## src/rtl/pc_sequencer.sv

```systemverilog
// Program-counter sequencer: owns the PC, selects the next target and diverts
// misaligned control-flow targets to a trap vector through a small handler FSM.
module pc_sequencer #(
    parameter int          XLEN         = 32,
    parameter logic [31:0] RESET_VECTOR = 32'h0000_0000,
    parameter logic [31:0] TRAP_VECTOR  = 32'h0000_0100,
    parameter bit          COMPRESSED   = 1'b0,
    parameter int          CNT_W        = 32
) (
    input  logic             clk,
    input  logic             rst,
    input  logic             stall,
    input  logic             branch_taken,
    input  logic [XLEN-1:0]  branch_target,
    input  logic             jump,
    input  logic [XLEN-1:0]  jump_target,
    input  logic             jalr,
    input  logic [XLEN-1:0]  jalr_base,
    input  logic [XLEN-1:0]  jalr_offset,
    input  logic             trap_return,
    output logic [XLEN-1:0]  pc,
    output logic [XLEN-1:0]  pc_plus_four,
    output logic [XLEN-1:0]  epc,
    output logic             misaligned,
    output logic             in_handler,
    output logic             halted,
    output logic [CNT_W-1:0] instret
);

    typedef enum logic [1:0] {
        NORMAL  = 2'd0,
        HANDLER = 2'd1,
        HALT    = 2'd2
    } state_t;

    state_t            state_reg;
    logic [XLEN-1:0]   pc_reg;
    logic [XLEN-1:0]   epc_reg;
    logic              misaligned_reg;
    logic [CNT_W-1:0]  instret_reg;

    logic [XLEN-1:0]   jalr_sum;
    logic [XLEN-1:0]   target_next;
    logic              target_checked;
    logic              target_misaligned;
    logic              take_return;

    assign pc_plus_four = pc_reg + XLEN'(4);
    assign jalr_sum     = jalr_base + jalr_offset;
    assign take_return  = trap_return && (state_reg == HANDLER);

    // Priority mux; only branch/jump/jalr destinations are subject to the alignment check.
    always_comb begin
        target_next    = pc_plus_four;
        target_checked = 1'b0;
        if (take_return) begin
            target_next = epc_reg + XLEN'(4);
        end else if (jalr) begin
            target_next    = {jalr_sum[XLEN-1:1], 1'b0};
            target_checked = 1'b1;
        end else if (jump) begin
            target_next    = jump_target;
            target_checked = 1'b1;
        end else if (branch_taken) begin
            target_next    = branch_target;
            target_checked = 1'b1;
        end
    end

    generate
        if (COMPRESSED) begin : g_half_align
            assign target_misaligned = target_checked && target_next[0];
        end else begin : g_word_align
            assign target_misaligned = target_checked && (|target_next[1:0]);
        end
    endgenerate

    always_ff @(posedge clk or posedge rst) begin
        if (rst) begin
            state_reg      <= NORMAL;
            pc_reg         <= XLEN'(RESET_VECTOR);
            epc_reg        <= '0;
            misaligned_reg <= 1'b0;
            instret_reg    <= '0;
        end else begin
            misaligned_reg <= 1'b0;
            if (!stall) begin
                case (state_reg)
                    NORMAL: begin
                        instret_reg <= instret_reg + CNT_W'(1);
                        if (target_misaligned) begin
                            pc_reg         <= XLEN'(TRAP_VECTOR);
                            epc_reg        <= pc_reg;
                            misaligned_reg <= 1'b1;
                            state_reg      <= HANDLER;
                        end else begin
                            pc_reg <= target_next;
                        end
                    end
                    HANDLER: begin
                        instret_reg <= instret_reg + CNT_W'(1);
                        if (take_return) begin
                            pc_reg    <= target_next;
                            state_reg <= NORMAL;
                        end else if (target_misaligned) begin
                            // A second fault inside the handler is unrecoverable: freeze.
                            state_reg <= HALT;
                        end else begin
                            pc_reg <= target_next;
                        end
                    end
                    default: begin
                        state_reg <= HALT;
                    end
                endcase
            end
        end
    end

    assign pc         = pc_reg;
    assign epc        = epc_reg;
    assign misaligned = misaligned_reg;
    assign in_handler = (state_reg == HANDLER);
    assign halted     = (state_reg == HALT);
    assign instret    = instret_reg;

endmodule

```

## config.mk

```make
export PLATFORM = asap7
export DESIGN_NAME = pc_sequencer
export DESIGN_NICKNAME = d
export VERILOG_FILES = /design/src/rtl/pc_sequencer.sv
export SDC_FILE = /design/constraint.sdc
export NUM_CORES = 1
export LEC_CHECK = 0
export BUFFER_PORTS_ARGS = -buffer_cell BUFx2_ASAP7_75t_R
export CORE_MARGIN = 1
export CORE_UTILIZATION = 32
export CORNER = TC
export CTS_BUF_LIST = BUFx2_ASAP7_75t_R
export DETAILED_ROUTE_END_ITERATION = 16
export SLEW_MARGIN = 10
export SYNTH_ARGS = -nofsm -noshare
export SYNTH_HDL_FRONTEND = slang
export SYNTH_SLANG_ARGS = --single-unit
export TNS_END_PERCENT = 10
```

## constraint.sdc

```tcl
# times in ps, capacitances in fF
create_clock -name clk -period 640 [get_ports clk]
set_input_delay 32 -clock clk [delete_from_list [all_inputs] [get_ports clk]]
set_output_delay 32 -clock clk [all_outputs]
set_load 0.5 [all_outputs]
```

* Word level (Yosys, flattened, before mapping)
Index checks and enable logic that the tools add are counted.
** Operators by class
- Add/sub/neg operators :: 4
- Equality and inequality tests :: 5
- Multiplexer cells :: 19
- Bitwise operators :: 1
- Reductions and logical operators :: 10
** Operators with widths (number)
- 32-bit 2-to-1 mux :: 7
- 32-bit by 3-bit adder with 32-bit output, second input constant :: 2
- 32-bit case mux with 2 select lines :: 1
- 32-bit by 1-bit adder with 32-bit output, second input constant :: 1
- 32-bit adder :: 1
- 3-bit AND reduction :: 3
- 1-bit 2-to-1 mux :: 7
- 2-bit 2-to-1 mux :: 3
- 2-bit case mux with 2 select lines :: 1
- 2-bit OR reduction :: 2
- 3-bit by 1-bit != test with 1-bit output, second input constant :: 1
- 3-bit by 2-bit != test with 1-bit output, second input constant :: 1
- 2-bit by 1-bit equality test with 1-bit output, second input constant :: 1
- 2-bit equality test, second input constant :: 1
- 1-bit logical AND :: 2
- 2-bit logical NOT :: 1
- 2-bit != test, second input constant :: 1
- 2-bit AND reduction :: 1
- 2-bit nonzero test :: 1
- 1-bit NOT :: 1
** Storage, ports and cells
- Flip-flop bits (word level) :: 99
- Input port bits :: 135
- Output and inout bits :: 131
- Word-level logic and storage cells :: 44

* Logic depth before layout (Yosys ltp)
Gate-level depths: netlist of the first run.
- Word-level depth :: 10
- Mapped depth :: 10
- Gate-level depth less buffers :: 10

* Worst setup path after synthesis of the first run
No wires, ideal clock.
- Path kind :: register -> register
- Start point :: register instret_reg[0] (netlist: instret[0])
- End point :: register instret_reg[31] (netlist: instret[31])
- Library setup time :: 23.9 ps
- Data arrival time :: 440.3 ps
- Required time :: 616.1 ps
- Path slack :: 175.7 ps
- Cell stages (with the launch flop) :: 9
- Buffers on the path :: 0
- Clock period less this slack :: 464.3 ps
- Cell sequence :: DFFASRHQNx1 -> OR4x1 -> OR5x1 -> OR5x1 -> OR4x1 -> OR4x1 -> OR5x1 -> OR3x1 -> XNOR2x1
** On the way
- Cells in the longest elaborated chain, start to end :: 1
** Ends and longest elaborated chain
- start, declared :: RTL line 40 : logic [CNT_W-1:0] instret_reg;
- start signal, assigned :: RTL line 90 : instret_reg <= instret_reg + CNT_W'(1);
- start signal, assigned :: RTL line 101 : instret_reg <= instret_reg + CNT_W'(1);
- 32-bit by 1-bit adder with 32-bit output :: RTL line 90, 101
No other way between the ends.
A chain may end at the register's enable or synchronous reset.

* Worst setup path in the final report of the first run
- Start point :: register pc_reg[2] (netlist: pc[2])
- End point :: output port pc_plus_four[28]
** On the way
- Cells in the longest elaborated chain, start to end :: 1
** Ends and longest elaborated chain
- start, declared :: RTL line 37 : logic [XLEN-1:0] pc_reg;
- start signal, assigned :: RTL line 81 : pc_reg <= XLEN'(RESET_VECTOR);
- start signal, assigned :: RTL line 92 : pc_reg <= XLEN'(TRAP_VECTOR);
- start signal, assigned :: RTL line 97 : pc_reg <= target_next;
- 32-bit by 3-bit adder with 32-bit output :: RTL line 48 : assign pc_plus_four = pc_reg + XLEN'(4);
- end, declared :: RTL line 22 : output logic [XLEN-1:0] pc_plus_four,
No other way between the ends.

==> results of run 1 <==
[critical path, stage by stage, from the launching register on]
cell and delay, ps:
DFFASRHQNx1 91, OR5x1 77, OR5x1 90, OR4x1 69, OR3x1 38, XNOR2x2 32
BUFx2 21
[kinds of logic after synthesis]
family | Yosys count | synth area share (%)
buffers and inverters | 174 | 6.613
adder cells (fa/ha/maj) | 28 | 2.741
AND/OR/NAND/NOR | 324 | 21.76
XOR/XNOR | 114 | 13.39
other | 1 | 0.03200
AO/OA/AOI/OAI | 339 | 28.02
flip-flops | 99 | 27.45
[cell usage after synthesis (28+ instances only)]
master       count
INVx1          125
AO21x1         119
DFFASRHQNx1     99
AND2x2          82
XNOR2x2         72
OA21x2          63
OR3x1           63
BUFx2           49
OR2x2           45
XOR2x2          41
OA211x2         37
OAI21x1         29
AND3x1          28
NAND2x1         28
[per-layer routing]
metal  up-vias  GRT usage [%]
M1        4399              -
M6           0              0
M3         844          19.78
M2        6623          23.73
M5           0          1.977
M7           -              0
M4         149          3.838
[metrics by stage]
stage / instances / hold WS, ps / power (uW) / area [sq um] / util [%]
global placement: 1556 / 62.42 / 283.7 / 162.2 / 38.31
global route: 1584 / 1.707 / 389.5 / 164.6 / 38.88
finish: 1584 / 7.237 / 374.7 / 164.6 / 38.88
detailed placement: 1556 / 61.11 / 284.5 / 162.2 / 38.31
CTS: 1582 / 0.4704 / 375.3 / 164.4 / 38.85
floorplan: 1177 / 40.93 / 244.1 / 141.0 / -
[power groups by stage]
| stage | Combinational, uW | Clock, uW | Sequential, uW |
|---|---|---|---|
| finish | 159 | 93.6 | 122 |
| CTS | 159 | 94.4 | 122 |
| global placement | 157 | 0 | 126 |
| floorplan | 118 | 0 | 126 |
| global route | 167 | 101 | 122 |
| detailed placement | 158 | 0 | 127 |
[final cells by class]
type                    count  area share, %
inverters                 125          3.340
clock inverters             6         0.5049
clock buffers              10         0.4429
well taps                 152          2.693
tie cells                  99          2.631
multi-input cells         805          54.73
flip-flops and latches     99          22.80
repair buffers            288          12.85
[worst max-delay path by stage]
stage,start,endpoint,slack (ps),cells after the start
3_3_place_gp,instret[0]$_DFFE_PP0P_,instret[31]$_DFFE_PP0P_,158,8
5_1_grt,pc[2]$_DFFE_PP0P_,pc_plus_four[28],88,6
4_1_cts,pc[2]$_DFFE_PP0P_,pc_plus_four[28],107,6
6_report,pc[2]$_DFFE_PP0P_,pc_plus_four[28],105,6
2_1_floorplan,instret[0]$_DFFE_PP0P_,instret[31]$_DFFE_PP0P_,176,8
3_5_place_dp,instret[0]$_DFFE_PP0P_,instret[31]$_DFFE_PP0P_,152,8
==> results_dict.tcl, run 1 <==
set metrics [dict create \
    yosys-top-cells-area "DFFASRHQNx1 27%, XNOR2x2 8.4%, AO21x1 7.6%" \
    cts_resized 0 \
    layout_commonest_cell "BUFx2" \
    syn_area_per_cell_sq_um 0.1267 \
    reg2reg_slack_ps 140 \
    synth_cell_type_count 37 \
    async_reset_ff_share_pct 100.0 \
    clk_latency_ps 80 \
    fin_ws_ps 104.7 \
    clock-sinks 99 \
    hold_class "input pin to flop" \
    final_nets 1563 \
    hpwlAfterDp_um 3565 \
    die_area_sq_um 513.8 \
    cp_max_fo 11 \
    comb_power_share_pct 42.5 \
    timing_worst_setup_path_type "flop to output port" \
    switchingPower_uw 153.2 \
    r2r_start "pc[2]$_DFFE_PP0P_" \
    end_kind "output port" \
    max_slew_margin_pct 37.30 \
    seqCellArea_sq_um 37.53 \
    drtIter0Drc 295 \
    core-area_sq_um 423.3 \
    min_period_ps 535.3 \
    sequentialPowerShare_pct 32.5 \
    rows 76 \
    syn_to_final_growth_pct 20.40 \
    cts_root_buf "BUFx2" \
    cts_made_buffers 9 \
    holdPathStages 5 \
    synth_seq_cells 99 \
    reg2reg_depth 8 \
    finalWirelength_um 4380 \
    powerDensity_nw_per_um2 2277 \
    hold_viol 0 \
    final_layout_size_suffix_gt1_share_pct 48.74 \
    finalSetupTns_ps 0 \
    overflow 0 \
    netlist_instances 1079 \
    drt-wirelength-per-cell_um 2.765 \
    fmax_ghz 1.868 \
    critPathLaunchType "flop" \
    holdPathEnd "pc[1]$_DFFE_PP0P_" \
    swShare_pct 40.88 \
    grt_max_degree 61 \
    grt_pass1_vias 10630 \
    multiInputGateArea_sq_um 90.09 \
    drcViolationCount 0 \
    max-vdd-ir-drop_mv 0.8785 \
    cts_setup_buffers 0 \
    ys_warn_count 1 \
    crit_required_ps 608 \
    yosysTopAreaCell "DFFASRHQNx1" \
    dr.pass1.iters 4 \
    die_h_um 22.67 \
    clkTransAtPathRegs_ps 55 \
    synth-main-ff-cell "DFFASRHQNx1" \
    initial_utilization_pct 32.30 \
    htreeDepth 3 \
    m4_length_um 507 \
    grt_pass1_wl_um 6354 \
    status "finished clean" \
    wl_m2_um 1698 \
    synth_top_area_share_pct 27.45 \
    min_period_over_period_pct 83.65 \
    finalMaxSlewViolations 0 \
    grt_usage_pct 10.11 \
    fp.dieW_um 22.67 \
    clock_skew_ps 8.707 \
    drv_cap 0 \
    fill_cells 2230 \
    intPower_uw 221.4 \
    place_ws_ps 151.6 \
    timing.rr.end "pc[25]$_DFFE_PP0P_" \
    tightestPinTransition_ps 200.6 \
    cts_tree "done" \
    finalSetupViolations 0 \
    antenna_cells 0 \
    top_layer "M5" \
    wl_m3_um 2061 \
    clkPwrFrac_pct 25.0 \
    cts_hold_buf 10 \
    vias 12020 \
    cts_buffer_depth 2 \
    final_cell_mix "287 x BUFx2, 124 x INVx1, 119 x AO21x1" \
    arrival_ps 503 \
    io_pins 266 \
    worstHoldStart "branch_target[1]" \
    port_buffers 265 \
    place_congestion 0.5713 \
    ant_nets 0 \
    p_leak_uw 0.1356 \
    syn_area_sq_um 136.7 \
    yosysSeqAreaShare_pct 27.45 \
    routed_via_density 7.585 \
    rsz0062_at_grt "no" \
]
(Power assumes the default switching activity.)
==> inputs of run 2 (changes only) <==
==> constraint.sdc (replaced) <==
# times in ps, capacitances in fF
create_clock -name clk -period 490 [get_ports clk]
set_input_delay 24.5 -clock clk [delete_from_list [all_inputs] [get_ports clk]]
set_output_delay 24.5 -clock clk [all_outputs]
set_load 0.5 [all_outputs]
==> run 2 against run 1 <==
  * Worst hold slack gained 1.6 ps
  * Clock-buffer cell count did not move
  * Sequential cell count unchanged
  * Final cell count rose by 1.1%
  * Via count grew 0.29%
  * Global-route usage about the same
  * Sequential share of layout area down 0.22 points
==> results_dict.tcl, run 2 (synthesis results as in run 1) <==
set metrics [dict create \
    status "finished clean" \
    critPathLaunchType "flop" \
    fp.dieW_um 22.67 \
    tightestPinTransition_ps 117.3 \
    clk_latency_ps 78 \
    finalSetupViolations 0 \
    timing_worst_setup_path_type "flop to flop" \
    io_pins 266 \
    htreeDepth 3 \
    clkTransAtPathRegs_ps 52 \
    clock_skew_ps 8.481 \
    min_period_ps 474.3 \
    finalWirelength_um 4409 \
    wl_m2_um 1704 \
    end_kind "flop" \
    initial_utilization_pct 32.30 \
    routed_via_density 7.527 \
    arrival_ps 533 \
    cts_buffer_depth 2 \
    ant_nets 0 \
    hpwlAfterDp_um 3600 \
    vias 12050 \
    dr.pass1.iters 4 \
    rsz0062_at_grt "no" \
    cts_made_buffers 9 \
    cts_setup_buffers 0 \
    max_slew_margin_pct 63.35 \
    fill_cells 2274 \
    postPlaceCellArea_sq_um 163.1 \
    drcViolationCount 0 \
    syn_to_final_growth_pct 21.59 \
    antenna_cells 0 \
    finalMaxSlewViolations 0 \
    final_cell_area_sq_um 166.2 \
    clock-sinks 99 \
    port_buffers 265 \
    min_period_over_period_pct 96.80 \
    final_nets 1581 \
    wl_m3_um 2034 \
    die_area_sq_um 513.8 \
    m4_length_um 506 \
    p_leak_uw 0.1390 \
    hold_class "input pin to flop" \
    grt_pass1_wl_um 6366 \
    layout_commonest_cell "BUFx2" \
    hold_viol 0 \
    cp_max_fo 5 \
    overflow 0 \
    powerDensity_nw_per_um2 2884 \
    max-vdd-ir-drop_mv 1.027 \
    grt_pass1_vias 10780 \
    final_layout_size_suffix_gt1_share_pct 49.34 \
    die_h_um 22.67 \
    rows 76 \
    fmax_ghz 2.108 \
    grt_usage_pct 10.11 \
    drtIter0Drc 261 \
    final_cell_mix "292 x BUFx2, 124 x INVx1, 119 x AO21x1" \
    finalSetupTns_ps 0 \
    cts_root_buf "BUFx2" \
    reg2reg_slack_ps 16 \
    grt_max_degree 79 \
    drt-wirelength-per-cell_um 2.754 \
    core-area_sq_um 423.3 \
    cts_tree "done" \
    drv_cap 0 \
    place_congestion 0.5842 \
    crit_required_ps 548 \
]
-- run 2: changes by cell type in the layout (fill, tap and decap cells not counted), sizes merged --
cell     change
CKINVDC      -1
BUF         +18
-- run 2: stage by stage --
stage	cells	utilization [%]	setup WS (ps)	hold slack (ps)	power, uW
6_report	1601	39.27	15.70	8.853	479.3
5_1_grt	1601	39.27	2.367	2.894	496.9
3_3_place_gp	1567	38.54	26.81	59.22	370.4
4_1_cts	1594	39.00	15.17	0.4345	477.3
2_1_floorplan	1177	-	25.74	33.43	318.8
3_5_place_dp	1567	38.54	23.26	59.40	371.5
-- run 2: cell type report --
type,count,area [sq um],area share [%]
tie cells,99,4.330,2.605
repair buffers,306,23.24,13.98
clock inverters,5,0.3645,0.2193
well taps,152,4.432,2.667
inverters,125,5.497,3.307
flip-flops and latches,99,37.53,22.58
multi-input cells,805,90.09,54.20
clock buffers,10,0.7290,0.4386
-- run 2: report_power, final --
group	internal, uW	switching (uW)	total (uW)	leakage (uW)
clock	24.7	84.8	109	0.00107
combinational	107	103	211	0.122
sequential	155	3.83	159	0.0157
-- run 2: routing by layer --
metal / GRT usage [%] / up-vias / share of wire (%)
M1: - / 4433 / -
M6: 0 / 0 / 0
M7: 0 / - / 0
M2: 23.33 / 6673 / 39
M3: 19.70 / 790 / 46
M4: 3.846 / 154 / 11
M5: 2.515 / 0 / 3.7
-- run 2: worst paths after layout --
path,start,to,cells after the start
min in group asynchronous,rst,instret[29]$_DFFE_PP0P_,6
setup reg to reg,instret[1]$_DFFE_PP0P_,instret[31]$_DFFE_PP0P_,8
hold reg to reg,instret[18]$_DFFE_PP0P_,instret[18]$_DFFE_PP0P_,1
setup / recovery,instret[1]$_DFFE_PP0P_,instret[31]$_DFFE_PP0P_,8
hold / removal,trap_return,state_reg[0]$_DFFE_PP0P_,5
max in group asynchronous,rst,epc[26]$_DFFE_PP0P_,9
-- run 2: critical path, stage by stage, from the launching register on --
cell	delay (ps)
DFFASRHQNx1	79
OR4x1	41
OR5x1	53
OR5x1	64
OR4x1	58
OR4x1	55
OR5x1	56
OR3x1	36
XNOR2x1	13
-- run 2: repair_timing --
action	4_1_cts	5_1_grt
resized for setup	0	0
hold endpoints to repair	21	47
hold buffers	12	5
==> inputs of run 3 (changes only) <==
--- a/config.mk
+++ b/config.mk
@@ -6,6 +6,7 @@
 export NUM_CORES = 1
 export LEC_CHECK = 0
 export BUFFER_PORTS_ARGS = -buffer_cell BUFx2_ASAP7_75t_R
+export CORE_ASPECT_RATIO = 1.25
 export CORE_MARGIN = 1
 export CORE_UTILIZATION = 32
 export CORNER = TC
==> constraint.sdc (replaced) <==
# times in ps, capacitances in fF
create_clock -name clk -period 490 [get_ports clk]
set_input_delay 24.5 -clock clk [delete_from_list [all_inputs] [get_ports clk]]
set_output_delay 24.5 -clock clk [all_outputs]
set_load 5 [all_outputs]
==> run 3 against run 2 <==
  * Sequential power about the same
  * Largest cell class unchanged
  * Maximum frequency increased by 1.5%
  * Routed wire length rose by 1.4%
  * Largest power group unchanged
==> results_dict.tcl, run 3 (synthesis results as in run 1) <==
set metrics [dict create \
    min_period_over_period_pct 95.35 \
    drv_cap 0 \
    rows 85 \
    cts_tree "done" \
    routed_via_density 7.489 \
    grt-busiest-layer "M2" \
    cp_max_fo 7 \
    tightestPinTransition_ps 248.2 \
    final_cell_mix "293 x BUFx2, 124 x INVx1, 119 x AO21x1" \
    clock_skew_ps 8.930 \
    arrival_ps 527 \
    port_buffers 265 \
    fill_cells 2190 \
    cts_made_buffers 9 \
    drtIter0Drc 304 \
    final_nets 1582 \
    finalHoldWorstSlack_ps 7.038 \
    final_layout_size_suffix_gt1_share_pct 49.48 \
    grt_pass1_wl_um 6409 \
    antenna_cells 0 \
    clkTransAtPathRegs_ps 50 \
    initial_utilization_pct 32.35 \
    finalSetupTns_ps 0 \
    fmax_ghz 2.140 \
    fp.dieW_um 20.49 \
    dp.cells 1585 \
    clock-sinks 99 \
    hold_viol 0 \
    finalMaxSlewViolations 0 \
    ant_nets 0 \
    timing_worst_setup_path_type "flop to flop" \
    finalWirelength_um 4470 \
    min_period_ps 467.2 \
    grtUsagem3_pct 21.09 \
    grt_pass1_vias 10970 \
    critPathLaunchType "flop" \
    fin_ws_ps 22.78 \
    die_area_sq_um 514.4 \
    final_cells 1621 \
    reg2reg_slack_ps 23 \
    grt_max_degree 71 \
    place_congestion 0.5975 \
    cts_buffer_depth 2 \
    grt.m2_usage_pct 21.57 \
    place_ws_ps 31.89 \
    max_slew_margin_pct 22.45 \
    drt-wirelength-per-cell_um 2.758 \
    dr.pass1.iters 4 \
    layout_commonest_cell "BUFx2" \
    finalSetupViolations 0 \
    core-area_sq_um 422.6 \
    final_util_pct 39.40 \
    drcViolationCount 0 \
    crit_required_ps 550 \
    overflow 0 \
    max-vdd-ir-drop_mv 1.098 \
    grt_usage_pct 10.24 \
    end_kind "flop" \
    p_leak_uw 0.1386 \
    vias 12140 \
    hpwlAfterDp_um 3578 \
    hold_class "input pin to flop" \
    cts_root_buf "BUFx2" \
    clk_latency_ps 80 \
    io_pins 266 \
    status "finished clean" \
    die_h_um 25.11 \
    powerDensity_nw_per_um2 2966 \
    rsz0062_at_grt "no" \
    htreeDepth 3 \
    grt_util_m4_pct 3.748 \
    syn_to_final_growth_pct 21.79 \
]
## run 3: critical path, stage by stage (launching register included)
cell	delay [ps]
DFFASRHQNx1	78
OR4x1	41
OR5x1	67
OR5x1	59
OR4x1	45
OR4x1	53
OR5x1	56
OR3x1	36
XNOR2x1	13
## run 3: report_power, final
| part | internal [uW] | switching [uW] | leakage (uW) |
|---|---|---|---|
| clock | 27.0 | 89.6 | 0.00127 |
| sequential | 155 | 3.79 | 0.0157 |
| combinational | 106 | 112 | 0.122 |
## run 3: cell type report
cell class	instances	area, sq um	area share, %
multi-input cells	805	90.15	54.15
flip-flops and latches	99	37.53	22.54
repair buffers	307	22.79	13.69
inverters	125	5.497	3.302
well taps	170	4.957	2.977
tie cells	99	4.330	2.601
clock buffers	10	0.7290	0.4379
clock inverters	6	0.5103	0.3065
## run 3: metal layers
metal	share of wire (%)	routed length (um)
M2	35	1582
M3	49	2204
M4	11	490
M5	4.2	188
M6	0	0
M7	0.11	5
## run 3: worst paths after layout
| check | from | to | cells after the start |
|---|---|---|---|
| max | instret[1]$_DFFE_PP0P_ | instret[31]$_DFFE_PP0P_ | 8 |
| max reg2reg | instret[1]$_DFFE_PP0P_ | instret[31]$_DFFE_PP0P_ | 8 |
| min reg2reg | instret[18]$_DFFE_PP0P_ | instret[18]$_DFFE_PP0P_ | 1 |
| max in group asynchronous | rst | pc[2]$_DFFE_PP0P_ | 5 |
| min in group asynchronous | rst | instret[8]$_DFFE_PP0P_ | 4 |
| min | branch_target[1] | pc[1]$_DFFE_PP0P_ | 5 |
## run 3: timing repair
action,CTS,global route
endpoints found under the setup margin,0,3
hold endpoints to repair,70,7
setup buffers,0,2
hold buffers,12,6
gates resized for setup,0,1
## run 3: metrics by stage
stage	power, uW	instance area, sq um
floorplan	325.8	141.0
global placement	379.2	163.7
detailed placement	380.1	163.7
CTS	494.0	165.8
global route	512.0	166.5
finish	493.8	166.5
